`config.mk`:
```
export PLATFORM = asap7
export DESIGN_NAME = rect_rasterizer
export DESIGN_NICKNAME = d
export VERILOG_FILES = /design/src/rtl/rect_rasterizer_pkg.sv /design/src/rtl/rect_cmd_fifo.sv /design/src/rtl/rect_rasterizer.sv
export SDC_FILE = /design/constraint.sdc
export NUM_CORES = 1
export LEC_CHECK = 0
export BUFFER_PORTS_ARGS = -buffer_cell BUFx2_ASAP7_75t_R
export CAP_MARGIN = 20
export CORE_MARGIN = 1
export CORE_UTILIZATION = 55
export CORNER = TC
export DETAILED_ROUTE_END_ITERATION = 6
export GPL_ROUTABILITY_DRIVEN = 0
export PLACE_DENSITY = 0.79
export SKIP_LAST_GASP = 1
export SLEW_MARGIN = 20
export SYNTH_ARGS = -nofsm -noshare
export SYNTH_HDL_FRONTEND = slang
export SYNTH_SLANG_ARGS = --single-unit
```
`constraint.sdc`:
```
# times in ps, capacitances in fF
create_clock -name clk_33m -period 430 [get_ports clk_33m]
set_clock_uncertainty 10 [all_clocks]
set_input_delay 43 -clock clk_33m [delete_from_list [all_inputs] [get_ports clk_33m]]
set_output_delay 43 -clock clk_33m [all_outputs]
set_load 10 [all_outputs]
```
`src/rtl/rect_rasterizer_pkg.sv`:
```
// Shared types and constants for the rectangle rasterizer.
// Framebuffer geometry, command bundle and scan FSM states.
package rect_rasterizer_pkg;

    localparam int COOR_WIDTH = 12;
    localparam int FB_W       = 1280;
    localparam int FB_H       = 300;
    localparam int EXT_W      = COOR_WIDTH + 1;

    typedef struct packed {
        logic [COOR_WIDTH-1:0] x;
        logic [COOR_WIDTH-1:0] y;
        logic [COOR_WIDTH-1:0] w;
        logic [COOR_WIDTH-1:0] h;
        logic [1:0]            palette;
        logic                  outline;
    } rect_cmd_t;

    typedef enum logic [1:0] {
        IDLE,
        LOAD,
        DRAW
    } rast_state_e;

    // Exclusive end coordinate, clipped to the framebuffer edge.
    function automatic logic [EXT_W-1:0] clip_end(
        input logic [COOR_WIDTH-1:0] org,
        input logic [COOR_WIDTH-1:0] len,
        input int                    lim
    );
        logic [EXT_W-1:0] sum;
        logic [EXT_W-1:0] cap;
        sum = {1'b0, org} + {1'b0, len};
        cap = EXT_W'(lim);
        return (sum > cap) ? cap : sum;
    endfunction

endpackage

```
`src/rtl/rect_cmd_fifo.sv`:
```
// Synchronous FIFO of rectangle commands.
// Pointers carry one wrap bit to tell full from empty.
module rect_cmd_fifo
    import rect_rasterizer_pkg::*;
#(
    parameter int DEPTH = 4
) (
    input  logic      clk,
    input  logic      rst_n,
    input  logic      push,
    input  rect_cmd_t din,
    input  logic      pop,
    output rect_cmd_t dout,
    output logic      full,
    output logic      empty
);

    localparam int AW = $clog2(DEPTH);

    rect_cmd_t      mem [DEPTH];
    logic [AW:0]    wr_ptr;
    logic [AW:0]    rd_ptr;
    logic           do_push;
    logic           do_pop;

    assign empty   = (wr_ptr == rd_ptr);
    assign full    = (wr_ptr[AW] != rd_ptr[AW]) &&
                     (wr_ptr[AW-1:0] == rd_ptr[AW-1:0]);
    assign do_pop  = pop && !empty;
    assign do_push = push && (!full || do_pop);
    assign dout    = mem[rd_ptr[AW-1:0]];

    always_ff @(posedge clk) begin
        if (do_push) begin
            mem[wr_ptr[AW-1:0]] <= din;
        end
    end

    always_ff @(posedge clk or negedge rst_n) begin
        if (!rst_n) begin
            wr_ptr <= '0;
            rd_ptr <= '0;
        end else begin
            if (do_push) begin
                wr_ptr <= wr_ptr + 1'b1;
            end
            if (do_pop) begin
                rd_ptr <= rd_ptr + 1'b1;
            end
        end
    end

endmodule

```
`src/rtl/rect_rasterizer.sv`:
```
// Row-major rectangle scan feeding the framebuffer write port.
// Define OUTLINE_EN to honour cmd_outline (border-only drawing).
module rect_rasterizer
    import rect_rasterizer_pkg::*;
#(
    parameter int COOR_WIDTH = rect_rasterizer_pkg::COOR_WIDTH,
    parameter int FB_W       = rect_rasterizer_pkg::FB_W,
    parameter int FB_H       = rect_rasterizer_pkg::FB_H,
    parameter int CMD_DEPTH  = 4
) (
    input  logic                  clk_33m,
    input  logic                  rst_n,
    input  logic                  rst_screen_33m,
    input  logic                  cmd_valid,
    output logic                  cmd_ready,
    input  logic [COOR_WIDTH-1:0] cmd_x,
    input  logic [COOR_WIDTH-1:0] cmd_y,
    input  logic [COOR_WIDTH-1:0] cmd_w,
    input  logic [COOR_WIDTH-1:0] cmd_h,
    input  logic [1:0]            cmd_palette,
    input  logic                  cmd_outline,
    output logic [COOR_WIDTH-1:0] write_x,
    output logic [COOR_WIDTH-1:0] write_y,
    output logic [1:0]            write_palette,
    output logic                  busy,
    output logic                  frame_start
);

    localparam int EW = COOR_WIDTH + 1;

    rect_cmd_t             cmd_in;
    rect_cmd_t             head;
    rect_cmd_t             cur;
    rast_state_e           state_q;
    rast_state_e           state_d;
    logic                  fifo_full;
    logic                  fifo_empty;
    logic                  push;
    logic                  pop;
    logic                  stall;
    logic                  reject;
    logic                  row_end;
    logic                  last_row;
    logic [COOR_WIDTH-1:0] cx;
    logic [COOR_WIDTH-1:0] cy;
    logic [EW-1:0]         x_end;
    logic [EW-1:0]         y_end;
    logic [1:0]            pix_pal;
    logic                  rs_q;

    assign cmd_in = '{
        x:       cmd_x,
        y:       cmd_y,
        w:       cmd_w,
        h:       cmd_h,
        palette: cmd_palette,
        outline: cmd_outline
    };

    assign stall     = rst_screen_33m;
    assign cmd_ready = !fifo_full;
    assign push      = cmd_valid && cmd_ready;
    assign pop       = (state_q == IDLE) && !fifo_empty && !stall;
    assign busy      = !fifo_empty || (state_q != IDLE);

    rect_cmd_fifo #(
        .DEPTH (CMD_DEPTH)
    ) u_fifo (
        .clk   (clk_33m),
        .rst_n (rst_n),
        .push  (push),
        .din   (cmd_in),
        .pop   (pop),
        .dout  (head),
        .full  (fifo_full),
        .empty (fifo_empty)
    );

    assign reject = (cur.w == '0) || (cur.h == '0) ||
                    ({1'b0, cur.x} >= EW'(FB_W)) ||
                    ({1'b0, cur.y} >= EW'(FB_H)) ||
                    (cur.palette == 2'b00);

    assign row_end  = (({1'b0, cx} + 1'b1) == x_end);
    assign last_row = (({1'b0, cy} + 1'b1) == y_end);

`ifdef OUTLINE_EN
    logic border;
    assign border  = (cx == cur.x) || row_end ||
                     (cy == cur.y) || last_row;
    assign pix_pal = (cur.outline && !border) ? 2'b00 : cur.palette;
`else
    logic unused_outline;
    assign unused_outline = cur.outline;
    assign pix_pal        = cur.palette;
`endif

    always_ff @(posedge clk_33m or negedge rst_n) begin
        if (!rst_n) begin
            state_q <= IDLE;
        end else begin
            state_q <= state_d;
        end
    end

    // The swap window freezes every state, including IDLE.
    always_comb begin
        state_d = state_q;
        if (!stall) begin
            unique case (state_q)
                IDLE:    if (!fifo_empty) state_d = LOAD;
                LOAD:    state_d = reject ? IDLE : DRAW;
                DRAW:    if (row_end && last_row) state_d = IDLE;
                default: state_d = IDLE;
            endcase
        end
    end

    always_ff @(posedge clk_33m or negedge rst_n) begin
        if (!rst_n) begin
            cur   <= '0;
            cx    <= '0;
            cy    <= '0;
            x_end <= '0;
            y_end <= '0;
        end else if (!stall) begin
            unique case (state_q)
                IDLE: begin
                    if (pop) cur <= head;
                end
                LOAD: begin
                    x_end <= clip_end(cur.x, cur.w, FB_W);
                    y_end <= clip_end(cur.y, cur.h, FB_H);
                    cx    <= cur.x;
                    cy    <= cur.y;
                end
                DRAW: begin
                    if (row_end) begin
                        cx <= cur.x;
                        if (!last_row) cy <= cy + 1'b1;
                    end else begin
                        cx <= cx + 1'b1;
                    end
                end
                default: ;
            endcase
        end
    end

    always_ff @(posedge clk_33m or negedge rst_n) begin
        if (!rst_n) begin
            write_x       <= '0;
            write_y       <= '0;
            write_palette <= '0;
            rs_q          <= 1'b0;
            frame_start   <= 1'b0;
        end else begin
            rs_q        <= rst_screen_33m;
            frame_start <= rs_q && !rst_screen_33m;
            if ((state_q == DRAW) && !stall) begin
                write_x       <= cx;
                write_y       <= cy;
                write_palette <= pix_pal;
            end else begin
                write_palette <= '0;
            end
        end
    end

endmodule

```
# Yosys cells after proc, flatten, opt, wreduce, memory -nomap -nowiden
# Memories as Yosys holds them, arrays and structs flattened. A register that Yosys moved wholly into a read port is not among the register bits.
# Index checks and enable logic that the tools add are counted.
dict set report op_classes {
  eq_ne 11
  add_sub_neg 8
  magnitude_cmp 4
  n_bitwise 1
  muxes 14
  n_reduce_logical 30
}
# op count
set op_table {}
lappend op_table {{$pmux 12 s2} 2}
lappend op_table {{$mux 12} 3}
lappend op_table {{$add 12x1->13 const B} 2}
lappend op_table {{$add 12x12->13} 2}
lappend op_table {{$eq 13x13->1} 2}
lappend op_table {{$mux 13} 2}
lappend op_table {{$add 12x1->12 const B} 2}
lappend op_table {{$logic_not 12->1} 2}
lappend op_table {{$gt 13x11->1 const B} 1}
lappend op_table {{$gt 13x9->1 const B} 1}
lappend op_table {{$ge 12x11->1 const B} 1}
lappend op_table {{$ge 12x9->1 const B} 1}
lappend op_table {{$logic_and 1x1->1} 9}
lappend op_table {{$mux 2} 4}
lappend op_table {{$ne 2x2->1 const B} 4}
lappend op_table {{$add 3x1->3 const B} 2}
lappend op_table {{$logic_or 1x1->1} 6}
lappend op_table {{$pmux 2 s3} 1}
lappend op_table {{$reduce_and 3->1} 2}
lappend op_table {{$logic_not 1->1} 4}
lappend op_table {{$logic_not 2->1} 2}
lappend op_table {{$reduce_and 2->1} 2}
lappend op_table {{$reduce_and 4->1} 1}
lappend op_table {{$reduce_bool 2->1} 2}
lappend op_table {{7 further kinds} 8}
dict set report totals {
  memories 1
  output_inout_bits 29
  mem_bits_rw 204
  inputBits 55
  reg_bits 86
}
# memory depth word_bits read_ports rd_ports_with_merged_regs write_ports line
set mem_list {}
lappend mem_list {u_fifo.mem 4 51 1 1 1 rect_cmd_fifo.sv:20} ;# rect_cmd_t mem [DEPTH];

# Logic depth before layout (Yosys ltp)
# Gate-level depths: netlist of run 1.
dict set report depth {
  ltp_word 9
  depth_mapped 12
  ltp_nobuf 11
}

# By module
# A second synthesis of run 1 with hierarchy kept.
dict set report unflattened {
  hier_cells 1958
  hier_area_um2 262.527
}
# mod seq_area_each_um2 cells_per_inst area_each_um2 n_inst
set by_module_without_submodules {}
lappend by_module_without_submodules {rect_cmd_fifo 61.761 1114 142.942 1}
lappend by_module_without_submodules {rect_rasterizer 47.006 844 119.585 1}

# Least setup slack after synthesis of run 1
# Ideal clock, no wire load.
dict set report synth_path {
  path_kind {flip-flop to flip-flop}
  startpoint {reg cur[27] in the netlist's numbering}
  endpoint {reg y_end[0]}
  setup_slack_ps -53.7
  synth_period_minus_slack_ps 483.7
  setup_time_ps 21.7
  t_required_ps 398.3
  stages_incl_launch_ff 12
  arrival_time_ps 452.0
  cell_sequence {DFFASRHQNx1 OR2x2 FAx1 FAx1 MAJx2 OA221x2 OR2x2 MAJx2 AO32x1 XNOR2x2 AND5x1 AO22x1}
}
dict set report synth_between {
  elab_chain_cells 3
}
# item line
set synth_rtl {}
lappend synth_rtl {{from (decl)} rect_rasterizer.sv:33} ;# rect_cmd_t cur;
lappend synth_rtl {{from (signal assigned)} rect_rasterizer.sv:121} ;# cur <= '0;
lappend synth_rtl {{from (signal assigned)} rect_rasterizer.sv:129} ;# if (pop) cur <= head;
lappend synth_rtl {{$add 12x12->13 (*)} rect_rasterizer_pkg.sv:33} ;# sum = {1'b0, org} + {1'b0, len};
lappend synth_rtl {{$gt 13x9->1} rect_rasterizer_pkg.sv:35} ;# return (sum > cap) ? cap : sum;
lappend synth_rtl {{$mux 13 (*)} rect_rasterizer_pkg.sv:35}
lappend synth_rtl {{to (signal assigned)} rect_rasterizer.sv:133} ;# y_end <= clip_end(cur.y, cur.h, FB_H);
lappend synth_rtl {{to (decl)} rect_rasterizer.sv:47} ;# logic [EW-1:0] y_end;
# Every way passes the cells marked *; elsewhere a longest branch is shown, timed or not.
# A chain may end at the register's enable or synchronous reset.

# Final worst setup path of run 1
dict set report layout_path {
  startpoint {reg cur[27] in the netlist's numbering}
  endpoint {reg y_end[6]}
}
# The elaborated chain is that of the path after synthesis.

==> metrics.cfg, run 1 <==
[floorplanning]
die_w_um=23.08
num_io_pins=84
start_util_pct=55.97
fp-row-count=77
coreArea_um2=436.7
die-area_um2=532.8
die_h_um=23.08

[route]
vias_per_cell=7.008
first_iter_violations=362
dr_wl_m4_um=416
wl_um=4583
vias=16840
m2Wirelength_um=1731
wl_per_cell_um=1.907
dr_wl_m3_um=2326
dr.pass1.iters=4
top_layer_used=M5
ant_nets=0
drc=0

[logic_synthesis]
seq_area_frac_synth_pct=44.02
syn_area_um2=244.4
synth-adder-area-share_pct=1.109
ys.flop_type=DFFHQNx1
synth_seq_cells=330
synth_comb_area_leader=compound AO/OA/AOI/OAI gates
synthArstFlopShare_pct=39.39
synth_compound_area_share_pct=24.84
yosys_warnings=1
yosys.area_share.xor_xnor_pct=4.992
yosys.area_share.simple_pct=17.67
synthCells=1800
synth_cell_types=42
syn_avg_cell_area_um2=0.1358

[power]
seq_power_share_pct=34.4
p_clk_share_pct=12.4
powerDensity_nw_per_um2=21300
combinationalPowerShare_pct=53.2
switching_share_pct=37.09
intPower_mw=3.826
fin_total_pwr_mw=6.082
switching_power_mw=2.256
vdd_drop_max_mv=8.040
p_leak_nw=218.0

[timing]
finalWorstSetupSlack_ps=-16.68
period_needed_ps=446.7
worst_pin_slew_ps=247.2
slew_viol_final=0
slew_headroom_pct=22.75
fin_crit_sh_pct=103.9
hold_viol=0
setup_viol=9
rsz0062_at_grt=yes
fmax_mhz=2239

[cts]
cts_root_buffer=BUFx4
clkTransAtPathRegs_ps=16
numCtsBuffers=40
clk_latency_ps=101
cts_tree=built
htreeDepth=2
clock_path_buffers=3
clock-sinks=330

[grt]
grtUsageTotal_pct=10.43
grt_overflow_total=0
grt_pass1_vias=15602
grt_max_degree=112
grt_first_pass_wirelength_um=7441

[cells_and_area]
layout_commonest_cell=BUFx2
final_cell_mix=BUFx2, AO21x1, NOR2x1, DFFHQNx1, INVx1
finish.utilization_pct=65.38
final_layout_size_suffix_gt1_share_pct=36.51
nets=2280
area_delta_synth_final_pct=16.81
n_antenna_cell=0

[placed_design]
dpl.hpwl_um=3117
io_buffers=82
place_ws_ps=-14.89

[outcome]
status=finished, violations left
violations=negative setup slack

[setup_path]
endpoint_kind=flop
cp-start-kind=flop
crit_required_ps=497
timing.rr.start=cur[27]$_DFFE_PN0P_
worstPathArrival_ps=514
critPathKind=flop to flop
crit_start=cur[27]$_DFFE_PN0P_
crit_fanout=8

[min_path]
hp-class=input port to flop
holdCritStartpoint=cmd_y[11]

[job]
max-cap-violations=0

per-layer routing:
layer | track usage [%] | vias up
M4 | 1.942 | 106
M2 | 24.54 | 9153
M7 | 0 | -
M5 | 2.187 | 0
M3 | 22.09 | 849
M6 | 0 | 0
M1 | - | 6732
path summary, 6_finish.rpt:
| path | end | slack [ps] | depth (start not counted) |
|---|---|---|---|
| worst max-delay path | y_end[6]$_DFFE_PN0P_ | -17 | 11 |
| min in group asynchronous | write_y[1]$_DFFE_PN0P_ | 20 | 6 |
| worst max register to register | y_end[6]$_DFFE_PN0P_ | -17 | 11 |
| worst min register to register | frame_start$_DFF_PN0_ | 40 | 1 |
| worst min-delay path | u_fifo.mem[1][38]$_DFFE_PP_ | 9 | 5 |
| max in group asynchronous | cur[5]$_DFFE_PN0P_ | 297 | 6 |
stage by stage:
step,hold slack [ps],setup TNS (ps),instance area (um^2),std cells
global placement,39.60,-61.61,259.2,2117
floorplan,11.84,-181.6,250.6,1929
detailed placement,40.54,-107.2,259.2,2117
CTS,2.908,-95.23,284.9,2397
finish,8.674,-101.8,285.5,2403
global route,1.543,-224.3,285.5,2403
power groups by stage:
| stage | registers [mW] | clock network (mW) | logic (mW) |
|---|---|---|---|
| after CTS | 2.09 | 0.757 | 3.22 |
| after detailed placement | 2.12 | 0 | 3.09 |
| after global routing | 2.12 | 0.790 | 3.38 |
| after floorplan | 2.05 | 0 | 2.78 |
| final | 2.09 | 0.752 | 3.24 |
| after global placement | 2.11 | 0 | 3.05 |
sequential cells by signal, summed over array words and instances, names as in the netlist, 3 cells and up:
| signal | flops |
|---|---|
| write_y | 12 |
| cy | 12 |
| x_end | 11 |
| cur | 48 |
| y_end | 9 |
| u_fifo.wr_ptr | 3 |
| write_x | 12 |
| cx | 12 |
| u_fifo.rd_ptr | 3 |
| u_fifo.mem | 200 |
synth_stat cells (4+ instances only):
| cell type | instances | share of area [%] |
|---|---|---|
| AOI21x1 | 63 | 3.0 |
| BUFx2 | 127 | 3.8 |
| NAND2x1 | 92 | 3.3 |
| OAI21x1 | 17 | 0.81 |
| INVx1 | 176 | 3.1 |
| OAI22x1 | 17 | 1.0 |
| AO22x1 | 9 | 0.48 |
| OA21x2 | 55 | 2.3 |
| OR5x1 | 7 | 0.33 |
| AOI22x1 | 6 | 0.36 |
| NOR2x1 | 215 | 7.7 |
| DFFASRHQNx1 | 130 | 20 |
| AND5x1 | 8 | 0.38 |
| AND3x1 | 17 | 0.61 |
| XNOR2x2 | 55 | 3.6 |
| BUFx6f | 4 | 0.24 |
| OA22x2 | 8 | 0.48 |
| DFFHQNx1 | 200 | 24 |
| OR4x1 | 12 | 0.50 |
| OR2x2 | 18 | 0.64 |
| XOR2x2 | 20 | 1.3 |
| OA211x2 | 112 | 5.3 |
| AND2x2 | 69 | 2.5 |
| AND4x1 | 10 | 0.42 |
| AO21x1 | 281 | 10 |
| MAJx2 | 16 | 0.86 |
| OR3x1 | 28 | 1.0 |
area by class of cell:
cell class	instances	area, um^2
flip-flops and latches	330	107.6
well taps	154	4.491
multi-input cells	1158	119.4
fillers	2103	151.2
clock inverters	2	0.1750
repair buffers	385	30.43
clock buffers	67	10.00
tie cells	130	5.686
inverters	177	7.771
critical path, stage by stage (launching register included):
cell         delay (ps)
DFFASRHQNx1          62
OR2x2                30
FAx1                 36
FAx1                 32
MAJx2                37
OA221x2              32
OR2x2                25
MAJx2                29
AO32x1               30
XNOR2x2              30
AND5x2               43
AO22x1               26
cells by family (layout without fill, tap and decap cells):
| group | after synthesis | count (layout) |
|---|---|---|
| compound gates | 581 | 582 |
| simple gates | 481 | 481 |
| flops | 330 | 330 |
| buf+inv | 312 | 631 |
| xor+xnor | 76 | 76 |
| fa+ha+maj | 19 | 19 |
| other cells | 1 | 130 |
what timing repair did:
item                       4_1_cts  5_1_grt
setup endpoints to repair        8       19
setup buffers                    1        3
hold endpoints to repair       291        8
hold buffers                   210        2
gates cloned                     0        1
pin swaps                        1        0
Power figures use the tool's default switching activity.
==> run 2: changes to the inputs <==
--- a/config.mk
+++ b/config.mk
@@ -7,6 +7,7 @@
 export LEC_CHECK = 0
 export BUFFER_PORTS_ARGS = -buffer_cell BUFx2_ASAP7_75t_R
 export CAP_MARGIN = 20
+export CORE_ASPECT_RATIO = 0.7
 export CORE_MARGIN = 1
 export CORE_UTILIZATION = 55
 export CORNER = TC
==> metrics.cfg, run 2 (synthesis gave the netlist of run 1 again) <==
[timing]
fmax_mhz=2201  ; was 2239 MHz
setup_viol=10  ; was 9
hold_viol=0  ; unchanged
fin_setup_tns_ps=-199.9  ; was -101.8 ps
slew_viol_final=0  ; unchanged
rsz0062_at_grt=yes  ; unchanged
slew_headroom_pct=34.06  ; was 22.75%
finalWorstSetupSlack_ps=-24.26  ; was -16.68 ps
worst_pin_slew_ps=211.0  ; was 247.2 ps
fin_crit_sh_pct=105.6  ; was 103.9%
period_needed_ps=454.3  ; was 446.7 ps

[route]
wl_per_cell_um=2.070  ; was 1.907 um
dr_wl_m4_um=548  ; was 416 um
m2Wirelength_um=1865  ; was 1731 um
vias_per_cell=7.292  ; was 7.008
wl_um=4806  ; was 4583 um
ant_nets=0  ; unchanged
dr.pass1.iters=4  ; unchanged
vias=16931  ; was 16,840
drc=0  ; unchanged
dr_wl_m3_um=2288  ; was 2326 um
first_iter_violations=506  ; was 362

[power]
vdd_drop_max_mv=7.113  ; was 8.040 mV
powerDensity_nw_per_um2=21280  ; was 21,300 nW/um^2
fin_total_pwr_mw=5.952  ; was 6.082 mW
p_leak_nw=212.8  ; was 218.0 nW

[floorplanning]
fp-row-count=65  ; was 77
num_io_pins=84  ; unchanged
die-area_um2=534.1  ; was 532.8 um^2
start_util_pct=55.35  ; was 55.97%
coreArea_um2=441.6  ; was 436.7 um^2
die_w_um=27.20  ; was 23.08 um
die_h_um=19.64  ; was 23.08 um

[setup_path]
worstPathArrival_ps=511  ; was 514 ps
critPathKind=flop to flop  ; unchanged
cp-start-kind=flop  ; unchanged
crit_required_ps=486  ; was 497 ps
endpoint_kind=flop  ; unchanged
crit_fanout=7  ; was 8

[grt]
grt_overflow_total=0  ; unchanged
busiest_layer=M2  ; unchanged
grt_util_m3_pct=21.09  ; was 22.09%
grt_max_degree=107  ; was 112
grt_first_pass_wirelength_um=7574  ; was 7441 um
grt_use_m4_pct=2.002  ; was 1.942%
grt_pass1_vias=15168  ; was 15,602
grtUsageTotal_pct=10.67  ; was 10.43%
m2_usage_pct=27.58  ; was 24.54%

[cells_and_area]
n_antenna_cell=0  ; unchanged
final_cell_mix=AO21x1, BUFx2, NOR2x1, DFFHQNx1, INVx1  ; was BUFx2, AO21x1, NOR2x1, DFFHQNx1, INVx1
layout_commonest_cell=AO21x1  ; was BUFx2
final_layout_size_suffix_gt1_share_pct=33.86  ; was 36.51%
area_delta_synth_final_pct=14.44  ; was 16.81%
final_cell_area_um2=279.7  ; was 285.5 um^2
nets=2205  ; was 2,280
n_fill_cell=2097  ; was 2,103
largest_reg_flops=200  ; unchanged

[min_path]
hp-class=input port to async pin  ; was input port to flop

[outcome]
violations=negative setup slack  ; unchanged
status=finished, violations left  ; unchanged

[placed_design]
dpl_cell_area_um2=258.7  ; was 259.2 um^2
io_buffers=82  ; unchanged
dpl.hpwl_um=3197  ; was 3117 um

[cts]
clock-sinks=330  ; unchanged
cts_tree=built  ; unchanged
clkTransAtPathRegs_ps=24  ; was 16 ps
numCtsBuffers=18  ; was 40
clock_path_buffers=3  ; unchanged
cts_root_buffer=BUFx8  ; was BUFx4
clk_latency_ps=93  ; was 101 ps
htreeDepth=1  ; was 2

[job]
max-cap-violations=0  ; unchanged

[run 2: cell count changes in the layout (fill, tap and decap cells not counted), moves of 3 or more]
cell,previous run,this run
BUFx2,307,245
BUFx3,76,67
INVx4,0,5
BUFx4,6,1
BUFx6f,13,17
BUFx10,6,3
BUFx8,38,5
BUFx16f,0,15
BUFx4f,5,0
[run 2: timing repair]
| action | CTS | global route |
|---|---|---|
| hold buffers | 158 | 4 |
| pin swaps | 3 | 3 |
| setup buffers | 6 | 5 |
| endpoints found under the setup margin | 16 | 28 |
| endpoints found under the hold margin | 235 | 7 |
| cloned | 0 | 2 |
| gates resized for setup | 2 | 4 |
[run 2: worst paths after layout]
path	slack, ps	cells past startpoint	to	from
hold / removal	1	4	cy[10]$_DFFE_PN0P_	rst_n
min in group clk_33m	2	4	u_fifo.mem[0][34]$_DFFE_PP_	cmd_y[7]
setup / recovery	-24	11	y_end[4]$_DFFE_PN0P_	cur[27]$_DFFE_PN0P_
setup reg to reg	-24	11	y_end[4]$_DFFE_PN0P_	cur[27]$_DFFE_PN0P_
hold reg to reg	41	1	frame_start$_DFF_PN0_	rs_q$_DFF_PN0_
max in group asynchronous	347	4	write_y[1]$_DFFE_PN0P_	rst_n
[run 2: final cells by class]
type / count / area [um^2] / share of cell area, %
tie: 130 / 5.686 / 2.033
multi-input combinational: 1158 / 119.4 / 42.68
tap: 163 / 4.753 / 1.699
sequential: 330 / 107.6 / 38.46
clock buffer: 24 / 6.517 / 2.330
timing repair buffer: 332 / 27.08 / 9.678
inverter: 177 / 7.786 / 2.783
clock inverter: 8 / 0.9331 / 0.3336
[run 2: critical path: stages, from the launching register on]
cell         delay [ps]
DFFASRHQNx1          62
OR2x2                30
FAx1                 37
FAx1                 33
MAJx2                38
OA221x2              33
OR2x2                26
MAJx2                29
AO32x1               30
XNOR2x2              30
AND5x2               44
AO22x1               26
[run 2: routing by layer]
layer	vias to the layer above	share of wire [%]
M4	95	11
M5	2	2.1
M6	0	0.042
M2	9261	39
M7	-	0
M3	1006	48
M1	6567	-
[run 2: where the power goes]
group | switching (mW) | total (mW) | internal, mW
Sequential | 0.409 | 2.10 | 1.70
Clock | 0.318 | 0.647 | 0.329
Combinational | 1.55 | 3.20 | 1.65
Total | 2.27 | 5.95 | 3.68
[run 2: metrics by stage]
| step | instances | hold WS, ps | setup slack (ps) | util (%) |
|---|---|---|---|---|
| floorplan | 1929 | 11.84 | -28.37 | - |
| global placement | 2114 | 40.76 | -14.96 | 58.57 |
| detailed placement | 2114 | 42.20 | -20.44 | 58.57 |
| CTS | 2310 | 0.1537 | -20.97 | 63.01 |
| global route | 2322 | 0.01907 | -33.40 | 63.34 |
| finish | 2322 | 1.196 | -24.26 | 63.34 |
==> run 3: changes to the inputs <==
--- a/config.mk
+++ b/config.mk
@@ -13,7 +13,8 @@
 export CORNER = TC
 export DETAILED_ROUTE_END_ITERATION = 6
 export GPL_ROUTABILITY_DRIVEN = 0
-export PLACE_DENSITY = 0.79
+export GPL_TIMING_DRIVEN = 1
+export PLACE_DENSITY = 0.75
 export SKIP_LAST_GASP = 1
 export SLEW_MARGIN = 20
 export SYNTH_ARGS = -nofsm -noshare
==> metrics.cfg, run 3 (synthesis gave the netlist of run 1 again) <==
[outcome]
status=finished, violations left  ; unchanged
violations=negative setup slack  ; unchanged

[timing]
slew_headroom_pct=35.55  ; was 34.06%
rsz0062_at_grt=yes  ; unchanged
worst_pin_slew_ps=206.3  ; was 211.0 ps
fmax_mhz=2244  ; was 2201 MHz
slew_viol_final=0  ; unchanged
fin_hold_ws_ps=1.656  ; was 1.196 ps
setup_viol=10  ; unchanged
fin_crit_sh_pct=103.7  ; was 105.6%
hold_viol=0  ; unchanged
fin_setup_tns_ps=-135.1  ; was -199.9 ps
period_needed_ps=445.7  ; was 454.3 ps
finalWorstSetupSlack_ps=-15.70  ; was -24.26 ps

[floorplanning]
coreArea_um2=441.6  ; unchanged
fp-row-count=65  ; unchanged
start_util_pct=55.35  ; unchanged
die_w_um=27.20  ; unchanged
die_h_um=19.64  ; unchanged
num_io_pins=84  ; unchanged
die-area_um2=534.1  ; unchanged

[placed_design]
place_ws_ps=-18.50  ; was -20.44 ps
dpl.hpwl_um=3313  ; was 3197 um
io_buffers=82  ; unchanged
dp.cells=2123  ; was 2,114

[route]
wl_um=4901  ; was 4806 um
drc=0  ; unchanged
vias_per_cell=7.269  ; was 7.292
first_iter_violations=506  ; unchanged
ant_nets=0  ; unchanged
wl_per_cell_um=2.083  ; was 2.070 um
vias=17104  ; was 16,931
dr.pass1.iters=4  ; unchanged

[cts]
clk_latency_ps=93  ; about the same
htreeDepth=1  ; unchanged
clock_path_buffers=3  ; unchanged
clkTransAtPathRegs_ps=18  ; was 24 ps
numCtsBuffers=18  ; unchanged
cts_tree=built  ; unchanged
cts_root_buffer=BUFx8  ; unchanged
clock-sinks=330  ; unchanged

[setup_path]
cp-start-kind=flop  ; unchanged
r2r_setup_slack_ps=-16  ; was -24 ps
crit_chain=OR2x2 -> FAx1 -> FAx1 -> MAJx2 -> OA221x2 -> OR2x2 -> MAJx2 -> AO21x1 -> XOR2x2 -> AND5x2 -> AO22x1  ; was OR2x2 -> FAx1 -> FAx1 -> MAJx2 -> OA221x2 -> OR2x2 -> MAJx2 -> AO32x1 -> XNOR2x2 -> AND5x2 -> AO22x1
worstPathArrival_ps=503  ; was 511 ps
cp_slowest_cell=DFFASRHQNx1  ; unchanged
crit_fanout=6  ; was 7
crit_required_ps=487  ; was 486 ps
path_buf_inv=0  ; unchanged
slowest_delay_ps=62  ; about the same
endpoint_kind=flop  ; unchanged
critPathKind=flop to flop  ; unchanged
cp_top_family=adder cells  ; unchanged

[job]
max-cap-violations=0  ; unchanged

[cells_and_area]
area_delta_synth_final_pct=15.52  ; was 14.44%
n_antenna_cell=0  ; unchanged
nets=2236  ; was 2,205
fin_cells=2353  ; was 2,322
final_cell_mix=AO21x1, BUFx2, NOR2x1, DFFHQNx1, INVx1  ; unchanged
n_fill_cell=2180  ; was 2,097
largest_reg_flops=200  ; unchanged
layout_commonest_cell=AO21x1  ; unchanged
final_layout_size_suffix_gt1_share_pct=34.89  ; was 33.86%

[power]
p_clk_share_pct=10.9  ; about the same
switching_power_mw=2.300  ; was 2.274 mW
switching_share_pct=38.46  ; was 38.21%
vdd_drop_max_mv=6.597  ; was 7.113 mV
seq_power_share_pct=35.1  ; was 35.4%
fin_total_pwr_mw=5.980  ; was 5.952 mW
intPower_mw=3.680  ; was 3.678 mW
p_leak_nw=214.4  ; was 212.8 nW
powerDensity_nw_per_um2=21180  ; was 21,280 nW/um^2
combinationalPowerShare_pct=54.0  ; was 53.8%

[grt]
grt_pass1_vias=15458  ; was 15,168
grt_overflow_total=0  ; unchanged
grt_max_degree=104  ; was 107
grtUsageTotal_pct=10.99  ; was 10.67%
grt_first_pass_wirelength_um=7777  ; was 7574 um

[min_path]
hp-class=input port to flop  ; was input port to async pin

run 3: stage by stage:
stage	utilization [%]	area, um^2
2_1_floorplan	-	250.6
3_3_place_gp	58.68	259.1
3_5_place_dp	58.68	259.1
4_1_cts	63.66	281.2
5_1_grt	63.94	282.4
6_report	63.94	282.4
run 3: final timing paths:
kind | startpoint | endpoint | cells past startpoint
min | cmd_w[1] | u_fifo.mem[0][16]$_DFFE_PP_ | 4
max reg2reg | cur[3]$_DFFE_PN0P_ | y_end[6]$_DFFE_PN0P_ | 11
max in group asynchronous | rst_n | frame_start$_DFF_PN0_ | 5
min in group asynchronous | rst_n | write_x[7]$_DFFE_PN0P_ | 5
max | cur[3]$_DFFE_PN0P_ | y_end[6]$_DFFE_PN0P_ | 11
min reg2reg | rs_q$_DFF_PN0_ | frame_start$_DFF_PN0_ | 1
run 3: layer usage:
layer | vias up | GRT usage, % | wire length (um)
M3 | 1002 | 21.62 | 2325
M1 | 6629 | - | -
M4 | 102 | 2.039 | 522
M2 | 9371 | 28.58 | 1947
M5 | 0 | 1.439 | 105
M7 | - | 0 | 0
M6 | 0 | 0 | 0
run 3: power groups by stage:
stage          Sequential (mW)  Clock [mW]  Combinational [mW]
6_report                  2.10       0.652                3.23
4_1_cts                   2.10       0.657                3.20
2_1_floorplan             2.05           0                2.78
3_5_place_dp              2.13           0                3.09
3_3_place_gp              2.12           0                3.05
5_1_grt                   2.13       0.682                3.37
run 3: final cells by class:
class                           instances  area (um^2)  area share, %
Tie cell                              130        5.686          2.014
Multi-Input combinational cell       1158        119.3          42.25
Inverter                              177        7.786          2.757
Timing Repair Buffer                  363        28.99          10.26
Sequential cell                       330        107.6          38.10
Clock buffer                           24        6.313          2.236
Clock inverter                          8        1.954         0.6919
Tap cell                              163        4.753          1.683
run 3: repair_timing:
item	CTS	global route
setup buffers	7	5
gates resized for setup	1	7
hold buffers	176	8
pin swaps	7	11
endpoints found under the setup margin	22	25
endpoints found under the hold margin	284	18
cloned	2	0
run 3: worst reg2reg max path, stage delays in order (launching register included):
cell	delay, ps
DFFASRHQNx1	62
OR2x2	31
FAx1	38
FAx1	32
MAJx2	37
OA221x2	33
OR2x2	26
MAJx2	29
AO21x1	23
XOR2x2	34
AND5x2	43
AO22x1	26
